===== src/rtl/game_state_pkg.sv =====
// Shared types and constants for the Tetris game sequencer and board datapath.
package game_state_pkg;

  typedef enum logic [2:0] {
    SEQ_IDLE  = 3'd0,
    SEQ_SPAWN = 3'd1,
    SEQ_FALL  = 3'd2,
    SEQ_LOCK  = 3'd3,
    SEQ_SCAN  = 3'd4,
    SEQ_SHIFT = 3'd5,
    SEQ_OVER  = 3'd6
  } seq_state_t;

  // Playfield height shared with the board datapath; row 0 is the top.
  localparam int GAME_ROWS = 20;

  function automatic logic is_playing(input seq_state_t s);
    return (s == SEQ_SPAWN) || (s == SEQ_FALL) || (s == SEQ_LOCK) ||
           (s == SEQ_SCAN)  || (s == SEQ_SHIFT);
  endfunction

endpackage


===== src/rtl/game_sequencer_gravity_timer.sv =====
// Gravity pacing counter: tick fires on the last count of each GRAVITY_DIV-cycle window.
module gravity_timer #(
  parameter int GRAVITY_DIV = 8
) (
  input  logic game_clk,
  input  logic reset,
  input  logic clear,
  input  logic en,
  output logic tick
);

  localparam int CW = $clog2(GRAVITY_DIV);
  localparam logic [CW-1:0] LAST = CW'(GRAVITY_DIV - 1);

  logic [CW-1:0] count_q;
  logic [CW-1:0] count_d;

  assign tick = en && (count_q == LAST);

  always_comb begin
    count_d = count_q;
    if (clear) begin
      count_d = '0;
    end else if (en) begin
      count_d = tick ? '0 : count_q + 1'b1;
    end
  end

  always_ff @(posedge game_clk) begin
    if (reset) begin
      count_q <= '0;
    end else begin
      count_q <= count_d;
    end
  end

endmodule


===== src/rtl/game_sequencer.sv =====
// Piece-life phase controller: spawn, gravity, lock, bottom-up line clear.
// Optional soft drop input is enabled by defining GAME_SEQ_SOFT_DROP_EN.
module game_sequencer
  import game_state_pkg::*;
#(
  parameter int ROWS        = GAME_ROWS,
  parameter int GRAVITY_DIV = 8,
  parameter int LINE_CNT_W  = 10
) (
  input  logic                    game_clk,
  input  logic                    reset,
  input  logic                    start,
  input  logic                    spawn_ack,
  input  logic                    spawn_blocked,
  input  logic                    piece_touching,
  input  logic                    row_full,
`ifdef GAME_SEQ_SOFT_DROP_EN
  input  logic                    soft_drop,
`endif
  output logic                    spawn_req,
  output logic                    drop_en,
  output logic                    lock_en,
  output logic                    shift_en,
  output logic [$clog2(ROWS)-1:0] row_idx,
  output logic                    playing,
  output logic                    game_over,
  output logic [LINE_CNT_W-1:0]   lines_cleared,
  output seq_state_t              state_dbg
);

  localparam int RW = $clog2(ROWS);
  localparam logic [RW-1:0] ROW_LAST = RW'(ROWS - 1);

  seq_state_t            state_q, state_d;
  logic [RW-1:0]         row_q, row_d;
  logic [LINE_CNT_W-1:0] lines_q, lines_d;

  logic in_fall;
  logic soft_w;
  logic timer_tick;
  logic grav_tick;

`ifdef GAME_SEQ_SOFT_DROP_EN
  assign soft_w = soft_drop;
`else
  assign soft_w = 1'b0;
`endif

  assign in_fall = (state_q == SEQ_FALL);

  // Holding the counter clear while soft drop is active makes release restart
  // a full gravity window.
  gravity_timer #(
    .GRAVITY_DIV(GRAVITY_DIV)
  ) u_gravity (
    .game_clk(game_clk),
    .reset   (reset),
    .clear   (!in_fall || soft_w),
    .en      (in_fall),
    .tick    (timer_tick)
  );

  assign grav_tick = timer_tick || (in_fall && soft_w);

  // Handshake: spawn_req is held high in SPAWN until the cycle spawn_ack is seen;
  // that same cycle completes the transfer (ack may arrive in the first cycle).
  always_comb begin
    state_d   = state_q;
    row_d     = row_q;
    lines_d   = lines_q;
    spawn_req = 1'b0;
    drop_en   = 1'b0;
    lock_en   = 1'b0;
    shift_en  = 1'b0;
    game_over = 1'b0;
    playing   = is_playing(state_q);
    case (state_q)
      SEQ_IDLE: begin
        if (start) begin
          state_d = SEQ_SPAWN;
          lines_d = '0;
        end
      end
      SEQ_SPAWN: begin
        spawn_req = 1'b1;
        if (spawn_ack) begin
          state_d = spawn_blocked ? SEQ_OVER : SEQ_FALL;
        end
      end
      SEQ_FALL: begin
        if (grav_tick) begin
          if (piece_touching) begin
            state_d = SEQ_LOCK;
          end else begin
            drop_en = 1'b1;
          end
        end
      end
      SEQ_LOCK: begin
        lock_en = 1'b1;
        row_d   = ROW_LAST;
        state_d = SEQ_SCAN;
      end
      SEQ_SCAN: begin
        if (row_full) begin
          state_d = SEQ_SHIFT;
        end else if (row_q == '0) begin
          state_d = SEQ_SPAWN;
        end else begin
          row_d = row_q - 1'b1;
        end
      end
      SEQ_SHIFT: begin
        shift_en = 1'b1;
        lines_d  = (&lines_q) ? lines_q : lines_q + 1'b1;
        state_d  = SEQ_SCAN;
      end
      SEQ_OVER: begin
        game_over = 1'b1;
      end
      default: begin
        state_d = SEQ_IDLE;
      end
    endcase
    // An in-flight operation is abandoned without issuing its pulse.
    if (reset) begin
      spawn_req = 1'b0;
      drop_en   = 1'b0;
      lock_en   = 1'b0;
      shift_en  = 1'b0;
      game_over = 1'b0;
      playing   = 1'b0;
    end
  end

  always_ff @(posedge game_clk) begin
    if (reset) begin
      state_q <= SEQ_IDLE;
      row_q   <= '0;
      lines_q <= '0;
    end else begin
      state_q <= state_d;
      row_q   <= row_d;
      lines_q <= lines_d;
    end
  end

  assign row_idx       = row_q;
  assign lines_cleared = lines_q;
  assign state_dbg     = state_q;

  a_pulse_onehot : assert property (@(posedge game_clk)
    $onehot0({drop_en, lock_en, shift_en}));
  a_spawn_excl : assert property (@(posedge game_clk)
    !(spawn_req && (drop_en || lock_en || shift_en)));

endmodule


===== config.mk =====
export PLATFORM = ihp-sg13g2
export DESIGN_NAME = game_sequencer
export DESIGN_NICKNAME = d
export VERILOG_FILES = /design/src/rtl/game_state_pkg.sv /design/src/rtl/game_sequencer_gravity_timer.sv /design/src/rtl/game_sequencer.sv
export SDC_FILE = /design/constraint.sdc
export NUM_CORES = 1
export LEC_CHECK = 0
export BUFFER_PORTS_ARGS = -buffer_cell sg13g2_buf_2
export CAP_MARGIN = 20
export CORE_UTILIZATION = 59
export DETAILED_ROUTE_END_ITERATION = 7
export HOLD_SLACK_MARGIN = 0.1
export PLACE_DENSITY = 0.85
export RECOVER_POWER = 25
export SYNTH_ARGS = -nofsm -noshare
export SYNTH_HDL_FRONTEND = slang
export SYNTH_HIERARCHICAL = 1
export SYNTH_SLANG_ARGS = --single-unit

===== constraint.sdc =====
create_clock -name game_clk -period 2.5 [get_ports game_clk]
set_input_delay 0.25 -clock game_clk [delete_from_list [all_inputs] [get_ports game_clk]]
set_output_delay 0.25 -clock game_clk [all_outputs]
set_load 0.05 [all_outputs]

==> impl_metrics.json, run 1 <==
{
  "status": "complete, no violations",
  "synth-seq-cells": 21,
  "post_drt_via_cell_ratio": 5.969,
  "power.share.clock_pct": 12.3,
  "cp_num_buf_inv": 3,
  "crit_type": "flip-flop to output port",
  "cts_max_path_buffers": 2,
  "place_hpwl_um": 3575,
  "place_congestion": 0.4735,
  "cap_violations": 0,
  "detail-route-antenna-nets": 0,
  "drcViolationCount": 0,
  "r2r_start": "state_dbg[1]",
  "crit_start": "state_dbg[1]",
  "place_ws_ns": 0.9739,
  "critPathSlowestCell": "dfrbpq_1",
  "grt_pass1_wl_um": 7833,
  "clk_latency_ns": 0.20,
  "synth_top_area_cell": "dfrbpq_1",
  "reg2regPathDepth": 9,
  "powerDensity_nw_per_um2": 338.3,
  "die_w_um": 99.65,
  "drive_gt1_share_pct": 12.56,
  "cts_inserted_buffers": 5,
  "n_antenna_cell": 0,
  "drv_fanout": 0,
  "tightestPinTransition_ns": 0.2328,
  "coreArea_um2": 3890,
  "area_delta_synth_final_pct": 16.63,
  "start_kind": "flip-flop",
  "p_sw_share_pct": 32.85,
  "reg2reg_to": "state_dbg[0]",
  "synth_cell_types": 33,
  "synthesis.area_um2": 2466,
  "fin_tns_setup_ns": 0,
  "synthTopCellsByArea": "dfrbpq_1, nand3_1, a21oi_1",
  "setup_viol": 0,
  "finalCritPeriodShare_pct": 71.36,
  "rsz0062_at_grt": "false",
  "worstPathMaxFanout": 8,
  "clock-sinks": 21,
  "antenna_found_initial": 0,
  "max_stage_delay_ns": 0.26,
  "cellLeakagePower_nw": 74.21,
  "combPwrFrac_pct": 34.3,
  "yosysTopAreaCellShare_pct": 41.72,
  "port_buffers": 30,
  "required_ns": 2.25,
  "max_freq_ghz": 0.5606,
  "n_tap_cell": 0,
  "drt_wl_total_um": 4582,
  "clk_pin_slew_ns": 0.07,
  "cp_top_family": "simple AND/OR/NAND/NOR gates",
  "cts_max_level": 2,
  "yosys_warnings": 4,
  "ir_drop_mv": 2.228,
  "cts_tree": "built",
  "cts_root_buffer": "buf_2",
  "nets": 229,
  "syn_area_per_cell_um2": 14.94,
  "crit_top_cell": "inv_1",
  "drt-initial-drc-count": 70,
  "grt_start_max_net_pins": 9,
  "layout_setup_ws_ns": 0.7161,
  "ctsHoldBuffers": 0,
  "cp-endpoint": "drop_en",
  "reg2reg_slack_ns": 0.96,
  "grt_use_total_pct": 7.055,
  "path_cells": "nor2b_1 > nand2_1 > inv_1 > nand3_1 > nor2_1 > inv_1 > nor4_1 > buf_2",
  "wl_per_cell_um": 20.55,
  "max-slew-margin-rel_pct": 90.72,
  "cp.arrival_ns": 1.53,
  "ys_seq_area_share_pct": 41.72,
  "fp.dieH_um": 99.65,
  "initial_utilization_pct": 63.39,
  "overflow": 0,
  "rows": 16,
  "vias": 1331,
  "first_pass_iters": 4,
  "p_int_mw": 0.6531,
  "worstSetupEndpointType": "output port",
  "finalMaxSlewViolations": 0,
  "grt_pass1_vias": 1345,
  "skew_ns": 0.008975,
  "syn_inst": 165,
  "seqPwrFrac_pct": 53.4,
  "final_hold_viol_count": 0,
  "dieArea_um2": 9929,
  "cts_resized": 0,
  "hp-class": "input port to flip-flop",
  "io_pins": 31,
  "p_switching_mw": 0.3195,
  "postCtsSetupRepairBufs": 0,
  "finalCriticalPeriod_ns": 1.784,
  "cp.depth": 8
}
## cell families (layout without fill, tap and decap cells)
| logic type | Yosys count | count (layout) | synth area share (%) |
|---|---|---|---|
| AO/OA/AOI/OAI | 30 | 30 | 12.73 |
| XOR/XNOR | 4 | 4 | 2.355 |
| buffers and inverters | 20 | 59 | 7.064 |
| flip-flops | 21 | 21 | 41.72 |
| multiplexers | 4 | 4 | 2.943 |
| other | 2 | 21 | 0.5887 |
| AND/OR/NAND/NOR | 84 | 84 | 32.60 |
## synth_stat cells
library cell,n
a21o_1,4
a21o_2,1
a21oi_1,10
a221oi_1,3
a22oi_1,3
and2_1,6
and3_1,2
and4_1,1
buf_1,5
buf_16,1
buf_2,2
buf_4,1
dfrbpq_1,21
inv_1,11
mux2_1,4
nand2_1,12
nand2b_1,3
nand3_1,15
nand3b_1,3
nand4_1,5
nor2_1,9
nor2_2,1
nor2b_1,5
nor3_1,8
nor3_2,2
nor4_1,3
o21ai_1,9
or2_1,4
or3_1,1
or4_1,4
tiehi,2
xnor2_1,3
xor2_1,1
## sequential cells by signal, summed over array words and instances (netlist names)
name / cells
lines_cleared: 10
u_gravity/count_q: 3
row_idx: 5
state_dbg: 3
## layout make-up
class,count,area (um^2)
sequential,21,1029
tie,21,152.4
clock inverter,3,16.33
clock buffer,5,45.36
multi-input combinational,122,1248
fill,197,1014
timing repair buffer,40,324.8
inverter,11,59.88
## power groups by stage
stage	sequential [mW]	combinational (mW)	clock, mW
floorplan	0.571	0.235	0
global placement	0.525	0.323	0
detailed placement	0.529	0.331	0
CTS	0.519	0.333	0.124
global route	0.524	0.365	0.136
finish	0.520	0.333	0.120
## metal layers
metal	share of wire (%)	wire length [um]	GRT usage (%)	up-vias
Metal1	-	-	-	688
Metal2	53	2412	18.43	600
Metal3	43	1952	10.75	41
Metal4	4.4	201	0	2
Metal5	0.35	16	0	-
## placed cells by master (no fill, tap or decap), types with 5 or more instances in the layout
| master | count |
|---|---|
| a21oi_1 | 10 |
| o21ai_1 | 9 |
| dfrbpq_1 | 21 |
| inv_1 | 14 |
| nand4_1 | 5 |
| and2_1 | 6 |
| buf_1 | 21 |
| nand3_1 | 15 |
| nor3_1 | 8 |
| nor2_1 | 9 |
| nor2b_1 | 5 |
| tiehi | 21 |
| nand2_1 | 12 |
| buf_2 | 24 |
## worst min path at each step
stage	startpoint	depth (start not counted)	endpoint	slack, ns
after floorplan	u_gravity/count_q[0]	2	u_gravity/count_q[0]	0.30
after global placement	row_idx[3]	2	row_idx[3]	0.31
after detailed placement	row_idx[3]	2	row_idx[3]	0.32
after CTS	reset	2	u_gravity/count_q[2]	0.22
after global routing	reset	2	u_gravity/count_q[2]	0.22
final	reset	2	u_gravity/count_q[2]	0.23
## stage by stage
| stage | power, mW | util (%) | hold WS (ns) | cells | area (um^2) |
|---|---|---|---|---|---|
| 2_1_floorplan | 0.8069 | - | 0.3026 | 184 | 2604 |
| 3_3_place_gp | 0.8482 | 72.85 | 0.3079 | 215 | 2834 |
| 3_5_place_dp | 0.8597 | 72.85 | 0.3227 | 215 | 2834 |
| 4_1_cts | 0.9761 | 74.44 | 0.2236 | 223 | 2896 |
| 5_1_grt | 1.025 | 73.93 | 0.2184 | 223 | 2876 |
| 6_report | 0.9728 | 73.93 | 0.2337 | 223 | 2876 |
Power figures use the tool's default switching activity.
==> run 2: changes to the inputs <==
--- a/config.mk
+++ b/config.mk
@@ -7,10 +7,10 @@
 export LEC_CHECK = 0
 export BUFFER_PORTS_ARGS = -buffer_cell sg13g2_buf_2
 export CAP_MARGIN = 20
-export CORE_UTILIZATION = 59
+export CORE_UTILIZATION = 55
 export DETAILED_ROUTE_END_ITERATION = 7
 export HOLD_SLACK_MARGIN = 0.1
-export PLACE_DENSITY = 0.85
+export PLACE_DENSITY = 0.8
 export RECOVER_POWER = 25
 export SYNTH_ARGS = -nofsm -noshare
 export SYNTH_HDL_FRONTEND = slang
==> constraint.sdc (replaced) <==
create_clock -name game_clk -period 1.75 [get_ports game_clk]
set_input_delay 0.175 -clock game_clk [delete_from_list [all_inputs] [get_ports game_clk]]
set_output_delay 0.175 -clock game_clk [all_outputs]
set_load 0.05 [all_outputs]
==> run 2 against run 1 <==
Compared with the run above: highest routed layer is now Metal4; largest power group unchanged; worst hold slack got worse by 0.058 ns; flip-flop and latch count did not move; routed wire length fell by 0.33%.
==> impl_metrics.json, run 2 (synthesis gave the netlist of run 1 again) <==
{
  "port_buffers": 30,
  "clk_latency_ns": 0.20,
  "cp.arrival_ns": 1.45,
  "ctsHoldBuffers": 0,
  "cellLeakagePower_nw": 96.78,
  "overflow": 0,
  "final_hold_viol_count": 0,
  "place_congestion": 0.5117,
  "clk_pin_slew_ns": 0.07,
  "grt_pass1_vias": 1262,
  "max-slew-margin-rel_pct": 90.13,
  "cp_num_buf_inv": 3,
  "largest_register_ffs": 10,
  "drv_fanout": 0,
  "cp_top_family": "simple AND/OR/NAND/NOR gates",
  "n_tap_cell": 0,
  "rows": 17,
  "cts_max_level": 2,
  "skew_ns": 0.007009,
  "grt_pass1_wl_um": 7531,
  "finalCritPeriodShare_pct": 92.84,
  "cts_tree": "built",
  "powerDensity_nw_per_um2": 479.5,
  "grt_use_total_pct": 6.442,
  "worstPathMaxFanout": 6,
  "drive_gt1_share_pct": 13.90,
  "grtUsagemetal3_pct": 8.633,
  "drt-initial-drc-count": 148,
  "worstSetupEndpointType": "output port",
  "grt_use_metal2_pct": 18.25,
  "place_hpwl_um": 3613,
  "n_antenna_cell": 0,
  "vias": 1303,
  "crit_type": "flip-flop to output port",
  "max_stage_delay_ns": 0.25,
  "status": "complete, no violations",
  "grt_start_max_net_pins": 9,
  "max_freq_ghz": 0.6155,
  "cap_violations": 0,
  "cts_inserted_buffers": 5,
  "busiest_layer": "Metal2",
  "nets": 229,
  "tightestPinTransition_ns": 0.2474,
  "finalMaxSlewViolations": 0,
  "drt_wl_total_um": 4567,
  "coreArea_um2": 4257,
  "setup_viol": 0,
  "fp.dieH_um": 102.0,
  "area_delta_synth_final_pct": 17.59,
  "dieArea_um2": 10390,
  "ir_drop_mv": 3.217,
  "die_w_um": 102.0,
  "detail-route-antenna-nets": 0,
  "final_cell_mix": "buf_2, dfrbpq_1, tiehi, buf_1, nand3_1",
  "fin_util_pct": 68.12,
  "io_pins": 31,
  "first_pass_iters": 4,
  "clock-sinks": 21,
  "place_ws_ns": 0.2373,
  "final_common_cell": "buf_2",
  "path_cells": "nor2b_2 > nand2_2 > inv_1 > nand3_1 > nor2_1 > inv_1 > nor4_2 > buf_4",
  "initial_utilization_pct": 57.93,
  "required_ns": 1.57,
  "crit_top_cell": "inv_1",
  "cts_root_buffer": "buf_2",
  "critPathSlowestCell": "dfrbpq_1",
  "grt_use_metal4_pct": 0.2801,
  "cts_max_path_buffers": 2,
  "start_kind": "flip-flop",
  "hp-class": "input port to flip-flop",
  "layout_setup_ws_ns": 0.1252,
  "post_drt_via_cell_ratio": 5.843,
  "wl_per_cell_um": 20.48,
  "antenna_found_initial": 0,
  "drcViolationCount": 0,
  "finalCriticalPeriod_ns": 1.625
}
## run 2: cell types whose count changed in the layout (fill, tap and decap cells not counted)
cell,previous run,this run
buf_2,24,23
buf_4,0,1
nand2_1,12,11
nand2_2,0,1
nor2b_1,5,4
nor2b_2,0,1
nor4_1,3,2
nor4_2,0,1
## run 2: area by class of cell
type | count | area, um^2
Fill cell | 219 | 1357
Multi-Input combinational cell | 122 | 1266
Sequential cell | 21 | 1029
Timing Repair Buffer | 40 | 330.2
Tie cell | 21 | 152.4
Inverter | 11 | 59.88
Clock buffer | 5 | 45.36
Clock inverter | 3 | 16.33
## run 2: worst paths after layout
kind	slack, ns	start	cells past startpoint	end
setup / recovery	0.13	state_dbg[1]	8	drop_en
setup reg to reg	0.29	state_dbg[1]	9	state_dbg[0]
hold reg to reg	0.33	row_idx[4]	2	row_idx[4]
hold / removal	0.18	reset	3	state_dbg[2]
## run 2: power breakdown
group	switching, mW	total (mW)	internal (mW)
logic	0.308	0.474	0.166
registers	0.0374	0.742	0.704
clock network	0.112	0.174	0.0625
## run 2: per-layer routing
layer	up-vias	wire length, um
Metal1	691	-
Metal4	0	208
Metal3	31	1881
Metal5	-	0
Metal2	581	2478
## run 2: stage by stage
step                hold slack (ns)  cell area (um^2)  std cells  total power [mW]   TNS, ns
floorplan                    0.2313              2615        184             1.154         0
detailed placement           0.3131              2845        215             1.222         0
finish                       0.1762              2899        223             1.390         0
global placement             0.3095              2845        215             1.217         0
CTS                          0.1642              2907        223             1.392         0
global route                 0.1515              2899        223             1.464  -0.01044
## run 2: repair_timing
action                     CTS  global route
setup endpoints to repair    0             1
gates resized for setup      0             3
hold endpoints to repair     0             0
setup buffers                0             0
## run 2: tightest hold or removal path, delay by kind of cell
kind | cells | cell delay, ns
buf+inv | 1 | 0.07
compound gates | 2 | 0.10
==> run 3: changes to the inputs <==
==> constraint.sdc (replaced) <==
create_clock -name game_clk -period 1.64 [get_ports game_clk]
set_input_delay 0.164 -clock game_clk [delete_from_list [all_inputs] [get_ports game_clk]]
set_output_delay 0.164 -clock game_clk [all_outputs]
set_load 0.05 [all_outputs]
==> run 3 against run 2 <==
Compared with the run above: combinational power up 12%; total power up 9.1%; worst hold slack worse by 0.051 ns; non-clock buffer count up 6; routed wire length up 4.2%; clock-buffer cell count unchanged; die area unchanged; sequential power up 8.4%; cell area up 2.3%; core utilization up 1.6 points; highest routed layer is now Metal5; flip-flop and latch count unchanged; via count up 3.1%.
==> impl_metrics.json, run 3 (synthesis gave the netlist of run 1 again) <==
{
  "setup_viol": 0,
  "ctsHoldBuffers": 0,
  "hold_path.startpoint": "reset",
  "dieArea_um2": 10390,
  "path_cells": "nor2b_2 > nand2_2 > inv_1 > nand3_1 > nor2_1 > inv_1 > nor4_2 > buf_8",
  "finalMaxSlewViolations": 0,
  "port_buffers": 30,
  "drt-initial-drc-count": 82,
  "skew_ns": 0.009480,
  "cts_max_path_buffers": 2,
  "cellLeakagePower_nw": 92.17,
  "n_antenna_cell": 0,
  "finalCritPeriodShare_pct": 95.90,
  "grt_start_max_net_pins": 9,
  "post_drt_via_cell_ratio": 5.869,
  "die_w_um": 102.0,
  "start_kind": "flip-flop",
  "first_pass_iters": 4,
  "place_hpwl_um": 3674,
  "cts_root_buffer": "buf_2",
  "drv_fanout": 0,
  "detail-route-antenna-nets": 0,
  "reg2reg_to": "state_dbg[0]",
  "cap_violations": 0,
  "grtUsagemetal3_pct": 9.147,
  "io_pins": 31,
  "status": "complete, no violations",
  "reg2reg_slack_ns": 0.21,
  "worstPathMaxFanout": 8,
  "clk_latency_ns": 0.20,
  "drt_wl_total_um": 4761,
  "wl_per_cell_um": 20.79,
  "hold_depth": 2,
  "ir_drop_mv": 3.350,
  "grt_use_metal2_pct": 17.51,
  "cts_inserted_buffers": 5,
  "grt_use_metal4_pct": 0.1401,
  "drive_gt1_share_pct": 14.85,
  "busiest_layer": "Metal2",
  "final_hold_viol_count": 0,
  "required_ns": 1.48,
  "antenna_found_initial": 0,
  "final_cell_mix": "buf_1, buf_2, tiehi, dfrbpq_1, nand3_1",
  "vias": 1344,
  "coreArea_um2": 4257,
  "rows": 17,
  "n_tap_cell": 0,
  "nets": 235,
  "layout_setup_ws_ns": 0.06719,
  "max_stage_delay_ns": 0.24,
  "overflow": 0,
  "powerDensity_nw_per_um2": 511.2,
  "grt_pass1_wl_um": 7574,
  "drcViolationCount": 0,
  "clock-sinks": 21,
  "crit_type": "flip-flop to output port",
  "reg2regPathDepth": 9,
  "worstSetupEndpointType": "output port",
  "cp.arrival_ns": 1.41,
  "place_congestion": 0.4834,
  "finalCriticalPeriod_ns": 1.573,
  "fp.dieH_um": 102.0,
  "hp-class": "input port to flip-flop",
  "max_freq_ghz": 0.6358,
  "hold_ws_ns": 0.1252,
  "crit_top_cell": "inv_1",
  "min_to": "lines_cleared[4]",
  "area_delta_synth_final_pct": 20.31,
  "critPathSlowestCell": "dfrbpq_2",
  "r2r_start": "state_dbg[1]",
  "place_ws_ns": 0.1100,
  "clk_pin_slew_ns": 0.07,
  "grt_use_total_pct": 6.403,
  "grt_pass1_vias": 1314,
  "final.fill_count": 220,
  "final_common_cell": "buf_1",
  "initial_utilization_pct": 57.93,
  "cts_tree": "built",
  "largest_register_ffs": 10,
  "cts_max_level": 2,
  "tightestPinTransition_ns": 0.2425,
  "max-slew-margin-rel_pct": 90.33
}
## run 3: cell count changes in the layout (fill, tap and decap cells not counted), sizes merged
cell / before / now
buf: 45 / 51
## run 3: timing repair
action                                  CTS  global route
resized for setup                         3             3
setup buffers                             0             6
pin swaps                                 0             1
endpoints found under the setup margin    1             2
## run 3: metal layers
layer	wire length, um	share of wire, %
Metal5	8	0.17
Metal4	104	2.2
Metal3	1918	40
Metal2	2730	57
## run 3: power by group
part           internal (mW)  switching (mW)
combinational          0.189           0.344
sequential             0.757          0.0474
clock                 0.0665           0.113
total                   1.01           0.505
## run 3: layout make-up
cell class	count	area [um^2]	share of cell area [%]
tie cells	21	152.4	5.138
flip-flops and latches	21	1032	34.80
multi-input cells	122	1277	43.06
clock buffers	5	45.36	1.529
repair buffers	46	382.8	12.91
clock inverters	3	16.33	0.5505
inverters	11	59.88	2.018
## run 3: worst max-delay path by stage
stage	start	endpoint	slack (ns)	cells after the start
finish	state_dbg[1]	drop_en	0.07	8
global route	state_dbg[1]	drop_en	-0.06	8
CTS	state_dbg[0]	shift_en	0.04	5
detailed placement	state_dbg[1]	state_dbg[0]	0.11	9
global placement	state_dbg[1]	state_dbg[0]	0.23	9
floorplan	state_dbg[2]	drop_en	0.06	8
## run 3: metrics by stage
step | cell area (um^2) | utilization (%) | power (mW) | cells | TNS (ns)
2_1_floorplan | 2625 | - | 1.236 | 184 | 0
6_report | 2967 | 69.69 | 1.517 | 229 | 0
5_1_grt | 2967 | 69.69 | 1.592 | 229 | -0.05991
4_1_cts | 2927 | 68.76 | 1.509 | 223 | 0
3_5_place_dp | 2856 | 67.09 | 1.320 | 215 | 0
3_3_place_gp | 2856 | 67.09 | 1.303 | 215 | 0
## run 3: worst max-delay path, delay by kind of cell (launching register included)
family	cells	cell delay, ns
simple gates	5	0.68
buf+inv	3	0.29
flops	1	0.24
